<file path="config.mk">
export PLATFORM = asap7
export DESIGN_NAME = boundary_inject
export DESIGN_NICKNAME = d
export VERILOG_FILES = /design/src/rtl/boundary_inject_pkg.sv /design/src/rtl/boundary_fifo.sv /design/src/rtl/boundary_inject.sv
export SDC_FILE = /design/constraint.sdc
export NUM_CORES = 1
export LEC_CHECK = 0
export ABC_AREA = 0
export BUFFER_PORTS_ARGS = -buffer_cell BUFx2_ASAP7_75t_R
export CAP_MARGIN = 0
export CORE_ASPECT_RATIO = 0.7
export CORE_MARGIN = 1
export CORE_UTILIZATION = 25
export CORNER = TC
export CTS_CLUSTER_DIAMETER = 30
export DETAILED_ROUTE_END_ITERATION = 12
export GPL_TIMING_DRIVEN = 0
export PLACE_DENSITY = 0.53
export RECOVER_POWER = 50
export SLEW_MARGIN = 40
export SYNTH_ARGS = -nofsm -noshare
export SYNTH_HDL_FRONTEND = slang
export SYNTH_SLANG_ARGS = --single-unit
</file>
<file path="constraint.sdc">
# times in ps, capacitances in fF
create_clock -name clk -period 760 [get_ports clk]
set_input_delay 0 -clock clk [delete_from_list [all_inputs] [get_ports clk]]
set_output_delay 0 -clock clk [all_outputs]
set_load 1 [all_outputs]
</file>
<file path="src/rtl/boundary_inject_pkg.sv">
// Shared definitions for the boundary injector: flit layout and FSM encodings.
package boundary_inject_pkg;

  localparam int unsigned FLIT_W  = 144;
  localparam int unsigned VLD_BIT = 143;

  // Ring / boundary flit: MSB is the valid bit, the rest is opaque payload.
  typedef struct packed {
    logic              vld;
    logic [VLD_BIT-1:0] payload;
  } flit_t;

  typedef enum logic [1:0] {
    ST_IDLE   = 2'd0,
    ST_PEND   = 2'd1,
    ST_STARVE = 2'd2
  } inj_state_e;

endpackage

</file>
<file path="src/rtl/boundary_fifo.sv">
// Boundary FIFO: holds flits from the clock boundary until a free ring slot.
// Ports: clk, rst (async active-low), push/push_data write, pop read,
//        head = oldest entry, count = occupancy.
module boundary_fifo
  import boundary_inject_pkg::*;
#(
  parameter int unsigned DEPTH = 4
) (
  input  logic                   clk,
  input  logic                   rst,
  input  logic                   push,
  input  flit_t                  push_data,
  input  logic                   pop,
  output flit_t                  head,
  output logic [$clog2(DEPTH):0] count
);

  localparam int unsigned PTR_W = $clog2(DEPTH);
  localparam int unsigned CNT_W = PTR_W + 1;

  flit_t             mem_q [DEPTH];
  logic [PTR_W-1:0]  wr_ptr_q, wr_ptr_d;
  logic [PTR_W-1:0]  rd_ptr_q, rd_ptr_d;
  logic [CNT_W-1:0]  cnt_q, cnt_d;

  // Pointer / occupancy update; DEPTH is a power of two so pointers wrap naturally.
  always_comb begin
    wr_ptr_d = wr_ptr_q;
    rd_ptr_d = rd_ptr_q;
    cnt_d    = cnt_q;
    if (push) wr_ptr_d = wr_ptr_q + PTR_W'(1);
    if (pop)  rd_ptr_d = rd_ptr_q + PTR_W'(1);
    case ({push, pop})
      2'b10:   cnt_d = cnt_q + CNT_W'(1);
      2'b01:   cnt_d = cnt_q - CNT_W'(1);
      default: cnt_d = cnt_q;
    endcase
  end

  always_ff @(posedge clk or negedge rst) begin
    if (!rst) begin
      wr_ptr_q <= '0;
      rd_ptr_q <= '0;
      cnt_q    <= '0;
    end else begin
      wr_ptr_q <= wr_ptr_d;
      rd_ptr_q <= rd_ptr_d;
      cnt_q    <= cnt_d;
    end
  end

  // Storage needs no reset: entries are only read while counted as occupied.
  always_ff @(posedge clk) begin
    if (push) mem_q[wr_ptr_q] <= push_data;
  end

  assign head  = mem_q[rd_ptr_q];
  assign count = cnt_q;

endmodule

</file>
<file path="src/rtl/boundary_inject.sv">
// Boundary injector: merges flits from a clock-boundary output into free
// slots of a local ring, buffering in a small FIFO and requesting upstream
// throttling when buffered flits are starved of slots.
// Ports: clk, rst (async active-low); bnd_ci in / bnd_stall backpressure;
//        ring_ci in / ring_co registered out; thr_req throttle request;
//        ovf sticky overflow; count FIFO occupancy.
module boundary_inject
  import boundary_inject_pkg::*;
#(
  parameter int unsigned DEPTH      = 4,
  parameter int unsigned STARVE_LIM = 8
) (
  input  logic                   clk,
  input  logic                   rst,
  input  flit_t                  bnd_ci,
  output logic                   bnd_stall,
  input  flit_t                  ring_ci,
  output flit_t                  ring_co,
  output logic                   thr_req,
  output logic                   ovf,
  output logic [$clog2(DEPTH):0] count
);

  localparam int unsigned CNT_W = $clog2(DEPTH) + 1;
  localparam int unsigned BLK_W = $clog2(STARVE_LIM + 1);

  flit_t             head;
  logic [CNT_W-1:0]  fifo_cnt;
  logic [CNT_W-1:0]  cnt_nxt;
  logic              fifo_empty, fifo_full;
  logic              pop, push, bypass, drop;

  flit_t             ring_co_q, ring_co_d;
  inj_state_e        state_q, state_d;
  logic [BLK_W-1:0]  blk_q, blk_d;
  logic              ovf_q, ovf_d;
  logic              thr_req_q, thr_req_d;

  boundary_fifo #(.DEPTH(DEPTH)) u_fifo (
    .clk       (clk),
    .rst       (rst),
    .push      (push),
    .push_data (bnd_ci),
    .pop       (pop),
    .head      (head),
    .count     (fifo_cnt)
  );

  // Slot arbitration: ring traffic first, then FIFO head, then bypass.
  always_comb begin
    fifo_empty = (fifo_cnt == '0);
    fifo_full  = (fifo_cnt == CNT_W'(DEPTH));
    pop        = !ring_ci.vld && !fifo_empty;
    bypass     = !ring_ci.vld && fifo_empty && bnd_ci.vld;
    // A full FIFO still accepts when the head leaves in the same cycle.
    push       = bnd_ci.vld && !bypass && (!fifo_full || pop);
    drop       = bnd_ci.vld && !bypass && fifo_full && !pop;

    ring_co_d = '0;
    if (ring_ci.vld)  ring_co_d = ring_ci;
    else if (pop)     ring_co_d = head;
    else if (bypass)  ring_co_d = bnd_ci;

    cnt_nxt = fifo_cnt;
    if (push && !pop)      cnt_nxt = fifo_cnt + CNT_W'(1);
    else if (pop && !push) cnt_nxt = fifo_cnt - CNT_W'(1);
  end

  // One entry of skid is reserved for the flit already in flight.
  assign bnd_stall = (fifo_cnt >= CNT_W'(DEPTH - 1));

  // Starvation FSM and blocked-cycle counter.
  always_comb begin
    state_d = state_q;
    blk_d   = blk_q;
    ovf_d   = ovf_q | drop;

    if (pop) begin
      blk_d = '0;
    end else if (!fifo_empty && ring_ci.vld && (blk_q != BLK_W'(STARVE_LIM))) begin
      blk_d = blk_q + BLK_W'(1);
    end

    case (state_q)
      ST_IDLE: begin
        if (push) state_d = ST_PEND;
      end
      ST_PEND: begin
        if (cnt_nxt == '0)                       state_d = ST_IDLE;
        else if (blk_d == BLK_W'(STARVE_LIM))    state_d = ST_STARVE;
      end
      ST_STARVE: begin
        if (cnt_nxt == '0) state_d = ST_IDLE;
        else if (pop)      state_d = ST_PEND;
      end
      default: state_d = ST_IDLE;
    endcase

    thr_req_d = (state_d == ST_STARVE);
  end

  always_ff @(posedge clk or negedge rst) begin
    if (!rst) begin
      ring_co_q <= '0;
      state_q   <= ST_IDLE;
      blk_q     <= '0;
      ovf_q     <= 1'b0;
      thr_req_q <= 1'b0;
    end else begin
      ring_co_q <= ring_co_d;
      state_q   <= state_d;
      blk_q     <= blk_d;
      ovf_q     <= ovf_d;
      thr_req_q <= thr_req_d;
    end
  end

  assign ring_co = ring_co_q;
  assign thr_req = thr_req_q;
  assign ovf     = ovf_q;
  assign count   = fifo_cnt;

endmodule
</file>
### Word-level counts from Yosys, hierarchy flattened

Memory sizes are Yosys's and may differ from the RTL's.
Cells that the tools add are included.

| storage, ports and cells | value |
|---|---|
| flip-flop bits (word level) | 159 |
| bits in latches | 0 |
| bits in writable memories | 576 |
| bits in read-only memories | 0 |
| bits of input ports | 290 |
| output and inout bits | 150 |
| logic and storage cells | 63 |
| memories | 1 |

Memory list:

| memory | depth | bits a word | rd ports | clocked after Yosys merged registers in | wr ports | RTL line | text |
|---|---|---|---|---|---|---|---|
| u_fifo.mem_q | 4 | 144 | 1 | 0 | 1 | boundary_fifo.sv:21 | `flit_t mem_q [DEPTH];` |

| operators by class | value |
|---|---|
| add/subtract/negate cells | 5 |
| $mul | 0 |
| divide/modulo/power cells | 0 |
| magnitude comparators | 1 |
| equal/unequal tests | 8 |
| shift-type cells | 0 |
| mux-type cells | 16 |
| bitwise logic cells | 1 |
| reductions and logical operators | 22 |

Operator list:

| operator | number |
|---|---|
| $mux W144 | 3 |
| $logic_and A1 B1 Y1 | 11 |
| $mux W2 | 5 |
| $mux W4 | 2 |
| $eq A2 B2 Y1 const B | 3 |
| $logic_not A1 Y1 | 6 |
| $logic_not A3 Y1 | 2 |
| $mux W3 | 2 |
| $pmux W2 S3 | 1 |
| $pmux W3 S2 | 1 |
| $add A2 B1 Y2 const B | 2 |
| $add A4 B1 Y4 const B | 1 |
| $eq A2 B1 Y1 const B | 2 |
| $eq A4 B4 Y1 const B | 1 |
| $ne A4 B4 Y1 const B | 1 |
| $add A3 B1 Y3 const B | 1 |
| $eq A3 B3 Y1 const B | 1 |
| $ge A3 B2 Y1 const B | 1 |
| $sub A3 B1 Y3 const B | 1 |
| $logic_not A2 Y1 | 1 |
| $mux W1 | 2 |
| $reduce_bool A2 Y1 | 1 |
| $logic_or A1 B1 Y1 | 1 |
| $or A1 B1 Y1 | 1 |

### Logic depth before layout (Yosys ltp)

Gate-level depths: netlist of run 1.

| depth | value |
|---|---|
| word-level depth | 14 |
| mapped depth | 8 |
| gate-level depth less buffers | 4 |

### Modules after synthesis

Synthesis of run 1 repeated with hierarchy kept, for this count alone.

| unflattened totals | value |
|---|---|
| cell total of the unflattened synthesis | 3,997 |
| area total of the unflattened synthesis | 505.401 µm² |

Modules (own cells, without submodules):

| module | times used | cells each | area each (µm²) | sequential area each (µm²) |
|---|---|---|---|---|
| boundary_fifo | 1 | 2,996 | 378.876 | 170.615 |
| boundary_inject | 1 | 1,001 | 126.525 | 57.241 |

### Worst setup path before layout of run 1

No wires, ideal clock.

| timing | value |
|---|---|
| kind | register to register |
| start point | reg u_fifo.cnt_q[2], in the netlist u_fifo.count[2] |
| end point | mem u_fifo.mem_q[1][135] (netlist name) |
| library setup time | 20.0 ps |
| arrival | 258.1 ps |
| required time | 740.0 ps |
| path slack | 481.8 ps |
| stages on the path, launching flop included | 9 |
| buffers on the path | 4 |
| period minus slack after synthesis | 278.2 ps |
| path through | DFFASRHQNx1 -> BUFx6f -> XNOR2x1 -> OA211x2 -> BUFx3 -> BUFx6f -> BUFx4f -> AOI21x1 -> AO21x1 |

| between the ends | value |
|---|---|
| longest elaborated chain between the ends | 8 |
| elaborated cells on any way between the ends | 13 |
| those cells by class | eq/ne: 1; mux: 2; reduce/logical: 10 |

Ends and longest elaborated chain:

| element | RTL line | text |
|---|---|---|
| start, declared | boundary_fifo.sv:24 | `logic [CNT_W-1:0] cnt_q, cnt_d;` |
| start signal, assigned | boundary_fifo.sv:48 | `cnt_q <= cnt_d;` |
| $logic_not A3 Y1 | boundary_inject.sv:51 | `fifo_empty = (fifo_cnt == '0);` |
| $logic_and A1 B1 Y1 (2 in a row) | boundary_inject.sv:54 | `bypass = !ring_ci.vld && fifo_empty && bnd_ci.vld;` |
| $logic_not A1 Y1 | boundary_inject.sv:56 | `push = bnd_ci.vld && !bypass && (!fifo_full \|\| pop);` |
| $logic_and A1 B1 Y1 | boundary_inject.sv:56 |  |
| $logic_and A1 B1 Y1 (*) | boundary_inject.sv:56 |  |
| $mux W1 (*) | boundary_fifo.sv:54 | `if (push) mem_q[wr_ptr_q] <= push_data;` |
| $mux W1 (not written as such) (*) | boundary_fifo.sv:54 |  |
| end, declared | boundary_fifo.sv:21 |  |

Mark *: on every way between the ends. The rest lies on a longest branch, timed or not.

==> results of run 1 <==
-- cell usage in the layout, fill, tap and decap left out, types with 150 or more instances in the layout --
cell type                   n
INVx1_ASAP7_75t_R         590
OA21x2_ASAP7_75t_R        150
TIEHIx1_ASAP7_75t_R       158
NAND2x1_ASAP7_75t_R       297
DFFHQNx1_ASAP7_75t_R      576
AO21x1_ASAP7_75t_R        662
DFFASRHQNx1_ASAP7_75t_R   158
OA211x2_ASAP7_75t_R       295
NOR2x1_ASAP7_75t_R        291
BUFx2_ASAP7_75t_R        2251
-- sequential cells by signal, indices dropped and copies added, names as in the netlist --
name and cells:
u_fifo.rd_ptr_q 2, u_fifo.count 3, u_fifo.wr_ptr_q 2, state_q 2, ovf 1, u_fifo.mem_q 576, blk_q 4, ring_co 144
-- cell usage after synthesis (10+ instances only) --
cell type and count:
BUFx2_ASAP7_75t_R 280, OA22x2_ASAP7_75t_R 143, DFFASRHQNx1_ASAP7_75t_R 158, AO21x1_ASAP7_75t_R 662, DFFHQNx1_ASAP7_75t_R 576, OA211x2_ASAP7_75t_R 295
AOI21x1_ASAP7_75t_R 146, OA21x2_ASAP7_75t_R 150, BUFx6f_ASAP7_75t_R 10, AND3x1_ASAP7_75t_R 147, AND2x2_ASAP7_75t_R 145, NAND2x1_ASAP7_75t_R 296
BUFx3_ASAP7_75t_R 39, INVx1_ASAP7_75t_R 589, AO21x2_ASAP7_75t_R 60, NOR2x1_ASAP7_75t_R 291
-- power groups by stage --
stage | Clock [mW] | Sequential (mW) | Combinational, mW
floorplan | 0 | 2.48 | 2.38
global placement | 0 | 2.51 | 2.94
detailed placement | 0 | 2.51 | 2.95
CTS | 1.10 | 2.47 | 3.21
global route | 1.14 | 2.50 | 3.45
finish | 1.09 | 2.47 | 3.29
-- metal layers --
layer,up-vias,part of all wire,track usage
M3,2788,0.45,0.162
M4,497,0.086,0.0173
M6,0,0,0
M2,24700,0.42,0.217
M5,2,0.038,0.0231
M1,17400,-,-
M7,-,0,0
-- worst paths after layout --
check,startpoint,end,slack [ps]
max,u_fifo.rd_ptr_q[1]$_DFFE_PN0P_,ring_co[132]$_DFF_PN0_,325
min,bnd_ci[62],u_fifo.mem_q[1][62]$_DFFE_PP_,3
max reg2reg,u_fifo.rd_ptr_q[1]$_DFFE_PN0P_,ring_co[132]$_DFF_PN0_,325
min reg2reg,u_fifo.mem_q[2][143]$_DFFE_PP_,u_fifo.mem_q[2][143]$_DFFE_PP_,53
max in group asynchronous,rst,ring_co[96]$_DFF_PN0_,397
min in group asynchronous,rst,ring_co[27]$_DFF_PN0_,18
-- per-stage QoR --
| stage | hold slack (ps) | setup slack (ps) | cell area [um^2] | total power, mW | std cells |
|---|---|---|---|---|---|
| 2_1_floorplan | -21.2 | 482 | 519 | 4.86 | 4186 |
| 4_1_cts | -67.9 | 350 | 663 | 6.79 | 6153 |
| 5_1_grt | -1.08 | 303 | 696 | 7.09 | 6626 |
| 3_5_place_dp | 7.12 | 361 | 565 | 5.46 | 5046 |
| 6_report | 3.04 | 325 | 696 | 6.85 | 6626 |
| 3_3_place_gp | 27.0 | 360 | 563 | 5.45 | 5043 |
-- layout make-up --
class,instances,area (um^2)
well taps,419,12.2
flip-flops and latches,734,228
inverters,589,25.8
clock buffers,66,22.1
repair buffers,1942,142
plain buffers,338,25.7
clock inverters,13,1.44
tie cells,158,6.91
multi-input cells,2367,232
fillers,9805,1330
-- logic make-up (layout without fill, tap and decap cells) --
| logic type | after synthesis | after routing |
|---|---|---|
| xor+xnor | 6 | 6 |
| flops | 734 | 734 |
| simple gates | 898 | 898 |
| other cells | 1 | 158 |
| buf+inv | 927 | 2948 |
| compound gates | 1463 | 1463 |
-- worst register-to-register path: cells and delay by family (launching register included) --
| family | cells | stage delay [ps] |
|---|---|---|
| AOI/OAI and AO/OA | 3 | 100 |
| buffers and inverters | 5 | 277 |
| DFF | 1 | 54 |
==> flow_summary.toml, run 1 <==
[yosys]
postSynthCellCount = 4029
synth_comb_area_leader = "compound AO/OA/AOI/OAI gates"
synth_warnings = 1
netlist.area_leader.share = 0.328
synth.cell_area_um2 = 512
syn_area_per_cell_um2 = 0.127
yosysSeqAreaShare = 0.445
yosys_register_bits = 734
synth_fa_ha_area_frac = 0
synth_area_leader_cell = "DFFHQNx1_ASAP7_75t_R"
yosys.area_share.xor_xnor = 0.00194
synth_ff_type = "DFFHQNx1_ASAP7_75t_R"
share_of_synthesized_flip_flops_with_an_asynchronous_set_or_reset = 0.215
synthSimpleGateAreaFrac = 0.154
netlist_top_cells_area = "DFFHQNx1_ASAP7_75t_R, DFFASRHQNx1_ASAP7_75t_R, AO21x1_ASAP7_75t_R, OA211x2_ASAP7_75t_R, NAND2x1_ASAP7_75t_R"
synth.distinct_cells = 31
synth-compound-area-share = 0.298

[detailed_routing]
wl_m2_mm = 7.30
detail_route.wirelength_mm = 17.2
m4_length_mm = 1.48
remaining_antenna_violation_count_after_routing = 0
dr_iter_0_viols = 1079
wl_m3_mm = 7.81
drt-vias-per-instance = 6.84
drt-wirelength-per-cell_um = 2.60
drc = 0
first_pass_iters = 4
routed-via-count = 45400

[layout]
design.final.nets = 6463
final_core_utilization = 0.343
num_antenna_cells = 0
layout-area-overhead-vs-synth_pct = 35.8
drive_gt1_frac = 0.509

[pwr]
power.density_cell_area_nw_per_um2 = 9850
combinationalPowerShare = 0.480
pwr-share-clk = 0.159
p_sw_mw = 2.37
power.switching_fraction = 0.346
seqPwrFrac = 0.361
vdd.ir_drop.worst_v = 0.00336
p_int_mw = 4.48
total_leakage_power_nw = 560

[clocking]
cts.clk_slew.worst_paths_ps = 20
clock_tree.htree_level_count = 2
clock_tree.root_cell = "BUFx16f_ASAP7_75t_R"
cts_hold_bufs = 1028
tritoncts_clock_tree = "done"
tritoncts.num_buffers = 43
clk-insertion-delay-late_ps = 90
cts_setup_buffers = 0
cts_max_path_bufs = 3
clock_sinks = 734
postCtsResizedCells = 0

[critical_path]
path_delay_family = "buffers and inverters"
path_cells = "BUFx2 -> INVx1 -> BUFx2 -> BUFx2 -> OA211x2 -> OA21x2 -> OA22x2 -> BUFx2"
combined_buffer_and_inverter_count_along_the_critical_path = 5
worst_setup_path_start_kind = "register"
worst_path_largest_cell_delay_ps = 82
depth_of_the_worst_register_to_register_path = 8
timing.critical_path.slowest_stage_cell = "INVx1_ASAP7_75t_R"
worst-path-max-fanout = 10
required_time_at_the_endpoint_of_the_critical_path_ps = 845
timing.setup.critical_path_class = "register to register"
cp.arrival_ps = 520
crit_path_frequent_cell = "BUFx2_ASAP7_75t_R"
timing.critical_path.to_type = "register"
worst-path-stages = 8

[global_routing]
total_grt_usage = 0.0856
first_pass_grt_wire_length_mm = 23.5
grt_pass1_vias = 38200
grt.overflow.total = 0
pin_count_of_the_biggest_net_entering_global_routing = 49

[timing]
grt_setup_unrepaired = "no"
setup_viol = 0
slew_viols_final = 0
finalCritPeriodShare = 0.572
final_worst_clock_skew_ps = 8.41
tns_ps = 0
timing.final.crit_period_ps = 435
slew_headroom = 0.104
final-hold-violation-count = 0
fmax_mhz = 2300
tightestPinTransition_ps = 287

[floorplan]
num_rows = 139
die_width_um = 56.1
top_level_ports = 440
dieArea_um2 = 2240
die_h_um = 39.9
core_region_area_um2 = 2030
starting_utilization_of_the_core_area = 0.253

[placement]
gp_congestion = 0.561
io_buffer_count = 438
hpwlAfterDp_mm = 11.8

[status]
status = "finished clean"

[job]
cap_viol_max_count = 0

[worst_hold_path]
hold_path.class = "input port to register"
min_path_cells = 5
No activity file was read; power rests on OpenSTA's default activity.
==> run 2: changes to the inputs <==
--- a/config.mk
+++ b/config.mk
@@ -5,7 +5,7 @@
 export SDC_FILE = /design/constraint.sdc
 export NUM_CORES = 1
 export LEC_CHECK = 0
-export ABC_AREA = 0
+export ABC_AREA = 1
 export BUFFER_PORTS_ARGS = -buffer_cell BUFx2_ASAP7_75t_R
 export CAP_MARGIN = 0
 export CORE_ASPECT_RATIO = 0.7
@@ -15,7 +15,7 @@
 export CTS_CLUSTER_DIAMETER = 30
 export DETAILED_ROUTE_END_ITERATION = 12
 export GPL_TIMING_DRIVEN = 0
-export PLACE_DENSITY = 0.53
+export PLACE_DENSITY = 0.54
 export RECOVER_POWER = 50
 export SLEW_MARGIN = 40
 export SYNTH_ARGS = -nofsm -noshare
==> constraint.sdc (replaced) <==
# times in ps, capacitances in fF
create_clock -name clk -period 360 [get_ports clk]
set_input_delay 0 -clock clk [delete_from_list [all_inputs] [get_ports clk]]
set_output_delay 0 -clock clk [all_outputs]
set_load 1 [all_outputs]
==> run 2 against run 1 <==
Effect of this change:
- the run now ends with setup timing unresolved
- non-clock buffer count shrank 106
- clock-buffer cell count shrank 1
- critical endpoint is now u_fifo.mem_q[1][134]$_DFFE_PP_
- total power grew 100%
- largest power group unchanged
- area after synthesis shrank 3.3%
- clock power grew 110%
- synthesized cell count shrank 3.0%
==> flow_summary.toml, run 2 <==
[yosys]
share_of_synthesized_flip_flops_with_an_asynchronous_set_or_reset = 0.215
syn_area_per_cell_um2 = 0.127
synth_ff_type = "DFFHQNx1_ASAP7_75t_R"
synth_area_leader_cell = "DFFHQNx1_ASAP7_75t_R"
postSynthCellCount = 3910
ys_top_cells_by_count = "AO21x1_ASAP7_75t_R, OA21x2_ASAP7_75t_R, INVx1_ASAP7_75t_R"
netlist.area_leader.share = 0.339
synth_warnings = 1
synth_most_common_cell = "AO21x1_ASAP7_75t_R"
netlist_top_cells_area = "DFFHQNx1_ASAP7_75t_R, OA21x2_ASAP7_75t_R, AO21x1_ASAP7_75t_R, DFFASRHQNx1_ASAP7_75t_R, NOR2x1_ASAP7_75t_R"
yosysSeqAreaShare = 0.460
synth.distinct_cells = 27
yosys_register_bits = 734
synth.cell_area_um2 = 496

[clocking]
clock_sinks = 734
clock_tree.root_cell = "BUFx16f_ASAP7_75t_R"
cts_max_path_bufs = 3
tritoncts_clock_tree = "done"
cts.clk_slew.worst_paths_ps = 18
tritoncts.num_buffers = 42
clk-insertion-delay-late_ps = 92
clock_tree.htree_level_count = 2

[floorplan]
core_region_area_um2 = 1970
starting_utilization_of_the_core_area = 0.252
die_width_um = 55.2
top_level_ports = 440
num_rows = 137
die_h_um = 39.3
dieArea_um2 = 2170

[layout]
final-instance-count-excl-fill = 6445
top_register = "u_fifo.mem_q"
mostFrequentLayoutCells = "BUFx2_ASAP7_75t_R, AO21x1_ASAP7_75t_R, OA21x2_ASAP7_75t_R"
design.final.nets = 6289
num_antenna_cells = 0
largest_register_ff_count = 576
drive_gt1_frac = 0.521
fillCellCount = 9177
layout-area-overhead-vs-synth_pct = 38.3
most_common_cell_after_layout_fill_and_taps_aside = "BUFx2_ASAP7_75t_R"

[status]
status = "finished, violations left"
failed_checks = "setup timing"

[critical_path]
reg2reg_setup_slack_ps = -18
crit_path_frequent_cell = "NAND2x2_ASAP7_75t_R"
required_time_at_the_endpoint_of_the_critical_path_ps = 433
timing.setup.critical_path_class = "register to register"
path_delay_family = "buffers and inverters"
worst-path-stages = 12
reg2reg_to = "u_fifo.mem_q[1][134]$_DFFE_PP_"
timing.critical_path.to_type = "register"
worst_setup_path_start_kind = "register"
worst_path_largest_cell_delay_ps = 56
cp.arrival_ps = 452
path_cells = "BUFx3 -> NAND2x2 -> INVx2 -> AO21x2 -> AO21x2 -> NOR2x2 -> NAND2x2 -> BUFx6f -> BUFx12f -> BUFx12f -> NAND2x2 -> OA21x2"
regToRegStartpoint = "u_fifo.count[1]$_DFFE_PN0P_"
worst-path-max-fanout = 5
combined_buffer_and_inverter_count_along_the_critical_path = 5
startpoint = "u_fifo.count[1]$_DFFE_PN0P_"
crit_end = "u_fifo.mem_q[1][134]$_DFFE_PP_"
timing.critical_path.slowest_stage_cell = "DFFASRHQNx1_ASAP7_75t_R"
depth_of_the_worst_register_to_register_path = 12

[timing]
grt_setup_unrepaired = "yes"
finalCritPeriodShare = 1.05
tns_ps = -4276
timing.final.crit_period_ps = 378
slew_headroom = 0.0490
slew_viols_final = 0
tightestPinTransition_ps = 304
final_worst_clock_skew_ps = 11.5
final_critical_path_setup_slack_ps = -18.1
final-hold-violation-count = 0
fmax_mhz = 2640
setup_viol = 529

[global_routing]
total_grt_usage = 0.0894
grt.overflow.total = 0
pin_count_of_the_biggest_net_entering_global_routing = 45
grtUsagem3 = 0.171
busiest_layer = "M2"
global_route.usage.m4 = 0.0214
grt.m2_usage = 0.227
first_pass_grt_wire_length_mm = 23.4
grt_pass1_vias = 37800

[detailed_routing]
first_pass_iters = 7
routed-via-count = 43100
drt-wirelength-per-cell_um = 2.68
dr_iter_0_viols = 604
detail_route.wirelength_mm = 17.3
remaining_antenna_violation_count_after_routing = 0
wl_m2_mm = 7.56
drt-vias-per-instance = 6.69
drc = 0
wl_m3_mm = 7.86
m4_length_mm = 1.33

[placement]
hpwlAfterDp_mm = 11.4
dp_worst_setup_slack_ps = -91.9
post_placement_cell_count = 4921
gp_congestion = 0.558
io_buffer_count = 438

[pwr]
total_power_mw = 14.0
power.density_cell_area_nw_per_um2 = 20500
total_leakage_power_nw = 584
vdd.ir_drop.worst_v = 0.00688

[worst_hold_path]
holdCritStartpoint = "ring_ci[80]"
hold_path.class = "input port to register"

[job]
cap_viol_max_count = 0
-- run 2: changes by cell type after synthesis, sizes merged, moves of 104 or more --
cell	previous run	this run
OA21	150	673
NAND2	297	193
OA211	295	0
NOR2	291	413
AND2	146	6
AND3	147	2
-- run 2: layer usage --
layer  up-vias  part of all wire
M1       16600                 -
M6           2                 0
M5           2             0.030
M2       23800              0.44
M4         390             0.077
M7           -                 0
M3        2323              0.45
-- run 2: area by class of cell --
class,count,area (um^2),area share
buffer,285,28.5,0.0415
clock buffer,65,21.7,0.0316
clock inverter,12,1.34,0.00196
inverter,658,28.8,0.0421
multi-input combinational,2231,218,0.318
sequential,734,228,0.332
tap,413,12.0,0.0176
tie,158,6.91,0.0101
timing repair buffer,1889,140,0.204
-- run 2: logic make-up (layout without fill, tap and decap cells) --
| logic type | Yosys count | after routing | synth area share |
|---|---|---|---|
| other | 1 | 158 | 0.0000882 |
| xor gates and xnor gates | 5 | 5 | 0.00162 |
| and+or+nand+nor | 627 | 627 | 0.113 |
| AOI/OAI and AO/OA | 1599 | 1599 | 0.323 |
| DFF | 734 | 734 | 0.460 |
| buffers and inverters | 944 | 2909 | 0.103 |
-- run 2: timing repair --
item,4_1_cts,5_1_grt
setup buffers,27,2
setup endpoints to repair,722,666
cloned,6,3
hold buffers,1008,402
gates resized for setup,199,34
pin swaps,6,3
endpoints found under the hold margin,841,139
-- run 2: worst min-delay path, stage by stage --
cell	delay [ps]
BUFx2_ASAP7_75t_R	15
BUFx2_ASAP7_75t_R	17
BUFx2_ASAP7_75t_R	18
BUFx2_ASAP7_75t_R	17
BUFx2_ASAP7_75t_R	17
OA22x2_ASAP7_75t_R	25
-- run 2: report_power, final --
group	internal, mW	total [mW]	switching, mW
combinational	3.58	6.90	3.32
sequential	4.41	4.84	0.434
clock	1.35	2.28	0.926
-- run 2: stage by stage --
stage	instance area [um^2]	util	hold slack [ps]
2_1_floorplan	503	-	-21.2
3_3_place_gp	546	0.278	28.8
3_5_place_dp	548	0.278	6.79
4_1_cts	655	0.333	-50.0
5_1_grt	685	0.348	0.194
6_report	685	0.348	8.29
-- run 2: how the worst min path moves through the flow --
stage	end	slack (ps)	cells past startpoint
floorplan	blk_q[0]$_DFF_PN0_	-21	0
global placement	ring_co[120]$_DFF_PN0_	29	2
detailed placement	ring_co[111]$_DFF_PN0_	7	1
CTS	ring_co[54]$_DFF_PN0_	-50	4
global route	ring_co[84]$_DFF_PN0_	0.2	6
finish	ring_co[80]$_DFF_PN0_	8	6
==> run 3: changes to the inputs <==
--- a/config.mk
+++ b/config.mk
@@ -8,7 +8,7 @@
 export ABC_AREA = 1
 export BUFFER_PORTS_ARGS = -buffer_cell BUFx2_ASAP7_75t_R
 export CAP_MARGIN = 0
-export CORE_ASPECT_RATIO = 0.7
+export CORE_ASPECT_RATIO = 0.9
 export CORE_MARGIN = 1
 export CORE_UTILIZATION = 25
 export CORNER = TC
==> run 3 against run 2 <==
Effect of this change:
- the flow still finishes with violations (setup timing)
- sequential power is essentially flat
- critical path depth is the same
- total power grew 3.0%
- clock-buffer cell count grew 1
- largest cell class unchanged
==> flow_summary.toml, run 3 (synthesis gave the netlist of run 2 again) <==
[placement]
dp_worst_setup_slack_ps = -77.0
hpwlAfterDp_mm = 11.2
placement.cell_area_um2 = 547
io_buffer_count = 438
post_placement_cell_count = 4899
gp_congestion = 0.552

[critical_path]
timing.setup.critical_path_class = "register to register"
required_time_at_the_endpoint_of_the_critical_path_ps = 441
cp.arrival_ps = 458
timing.critical_path.to_type = "register"
worst-path-max-fanout = 7
worst_setup_path_start_kind = "register"

[floorplan]
top_level_ports = 440
num_rows = 156
core_region_area_um2 = 1970
starting_utilization_of_the_core_area = 0.251
dieArea_um2 = 2160
die_h_um = 44.2
die_width_um = 48.9

[detailed_routing]
first_pass_iters = 5
routed-via-count = 43300
dr_iter_0_viols = 544
drt-wirelength-per-cell_um = 2.70
remaining_antenna_violation_count_after_routing = 0
detail_route.wirelength_mm = 17.5
drc = 0
drt-vias-per-instance = 6.69

[layout]
final-instance-count-excl-fill = 6471
postLayoutCellArea_um2 = 705
top_register = "u_fifo.mem_q"
design.final.nets = 6336
largest_register_ff_count = 576
layout-area-overhead-vs-synth_pct = 42.3
num_antenna_cells = 0
drive_gt1_frac = 0.531
fillCellCount = 9068
most_common_cell_after_layout_fill_and_taps_aside = "BUFx2_ASAP7_75t_R"
mostFrequentLayoutCells = "BUFx2_ASAP7_75t_R, AO21x1_ASAP7_75t_R, OA21x2_ASAP7_75t_R"
final_core_utilization = 0.357

[timing]
final_critical_path_setup_slack_ps = -16.7
tns_ps = -960
slew_headroom = 0.198
fmax_mhz = 2650
grt_setup_unrepaired = "yes"
final-hold-violation-count = 0
tightestPinTransition_ps = 257
timing.final.crit_period_ps = 377
whs_ps = 4.79
setup_viol = 195
slew_viols_final = 0
finalCritPeriodShare = 1.05
final_worst_clock_skew_ps = 9.27

[clocking]
tritoncts_clock_tree = "done"
clk-insertion-delay-late_ps = 92
clock_sinks = 734
tritoncts.num_buffers = 44
cts.clk_slew.worst_paths_ps = 16
clock_tree.root_cell = "BUFx16f_ASAP7_75t_R"
cts_max_path_bufs = 3
clock_tree.htree_level_count = 2

[global_routing]
grt.overflow.total = 0
grt_pass1_vias = 37300
global_route.usage.m4 = 0.0195
grt.m2_usage = 0.224
first_pass_grt_wire_length_mm = 23.2
grtUsagem3 = 0.175
pin_count_of_the_biggest_net_entering_global_routing = 47
busiest_layer = "M2"
total_grt_usage = 0.0886

[pwr]
power.density_cell_area_nw_per_um2 = 20500
total_leakage_power_nw = 636
vdd.ir_drop.worst_v = 0.00648
total_power_mw = 14.4

[worst_hold_path]
hold_path.class = "input port to register"

[job]
cap_viol_max_count = 0

[status]
status = "finished, violations left"
failed_checks = "setup timing"
## run 3: cell count changes in the layout (fill, tap and decap cells not counted), moves of 3 or more
cell / delta
NAND2x2_ASAP7_75t_R: +17
NOR2x1_ASAP7_75t_R: -23
NOR2x2_ASAP7_75t_R: +23
BUFx2_ASAP7_75t_R: -13
BUFx6f_ASAP7_75t_R: +30
INVx5_ASAP7_75t_R: +3
BUFx3_ASAP7_75t_R: -27
BUFx12f_ASAP7_75t_R: +70
NAND2x1_ASAP7_75t_R: -17
BUFx4f_ASAP7_75t_R: -19
BUFx8_ASAP7_75t_R: +3
## run 3: worst paths after layout
kind / from / to / slack (ps) / depth (start not counted)
worst max-delay path: u_fifo.count[0]$_DFFE_PN0P_ / u_fifo.mem_q[1][116]$_DFFE_PP_ / -17 / 12
worst min register to register: u_fifo.mem_q[3][143]$_DFFE_PP_ / u_fifo.mem_q[3][143]$_DFFE_PP_ / 51 / 1
worst max register to register: u_fifo.count[0]$_DFFE_PN0P_ / u_fifo.mem_q[1][116]$_DFFE_PP_ / -17 / 12
max in group asynchronous: rst / ring_co[58]$_DFF_PN0_ / 37 / 8
min in group asynchronous: rst / ring_co[132]$_DFF_PN0_ / 20 / 6
worst min-delay path: ring_ci[85] / ring_co[85]$_DFF_PN0_ / 5 / 6
## run 3: where the power goes
| part | switching [mW] | leakage [nW] | total [mW] | internal, mW |
|---|---|---|---|---|
| clock network | 0.923 | 36.2 | 2.28 | 1.36 |
| logic | 3.42 | 439 | 7.30 | 3.88 |
| registers | 0.449 | 160 | 4.86 | 4.41 |
| total | 4.79 | 636 | 14.4 | 9.65 |
## run 3: final cells by class
| class | count | area [um^2] | share of cell area |
|---|---|---|---|
| timing repair buffer | 1936 | 150 | 0.213 |
| clock buffer | 66 | 21.8 | 0.0309 |
| tie | 158 | 6.91 | 0.00980 |
| sequential | 734 | 228 | 0.323 |
| buffer | 283 | 35.8 | 0.0508 |
| tap | 391 | 11.4 | 0.0162 |
| inverter | 658 | 28.8 | 0.0409 |
| clock inverter | 14 | 1.69 | 0.00240 |
| multi-input combinational | 2231 | 221 | 0.313 |
## run 3: worst max-delay path, cell delays in order (launching register included)
cell and delay [ps]:
DFFASRHQNx1_ASAP7_75t_R 60, BUFx6f_ASAP7_75t_R 23, NAND2x2_ASAP7_75t_R 19, INVx2_ASAP7_75t_R 12, AO21x2_ASAP7_75t_R 26, AO21x2_ASAP7_75t_R 37, NOR2x2_ASAP7_75t_R 23, NAND2x2_ASAP7_75t_R 20
BUFx6f_ASAP7_75t_R 26, BUFx12f_ASAP7_75t_R 21, BUFx3_ASAP7_75t_R 33, BUFx12f_ASAP7_75t_R 18, AO21x1_ASAP7_75t_R 20
## run 3: per-layer routing
metal,vias to the layer above,wire [um]
M3,2352,8210
M6,0,0
M4,306,1410
M1,16700,-
M7,-,0
M2,23900,7460
M5,2,373
## run 3: repair_timing
| action | 4_1_cts | 5_1_grt |
|---|---|---|
| hold endpoints to repair | 843 | 146 |
| gates resized for setup | 241 | 283 |
| setup endpoints to repair | 721 | 590 |
| hold buffers | 1004 | 393 |
| pin swaps | 9 | 4 |
| setup buffers | 26 | 37 |
| gates cloned | 12 | 30 |
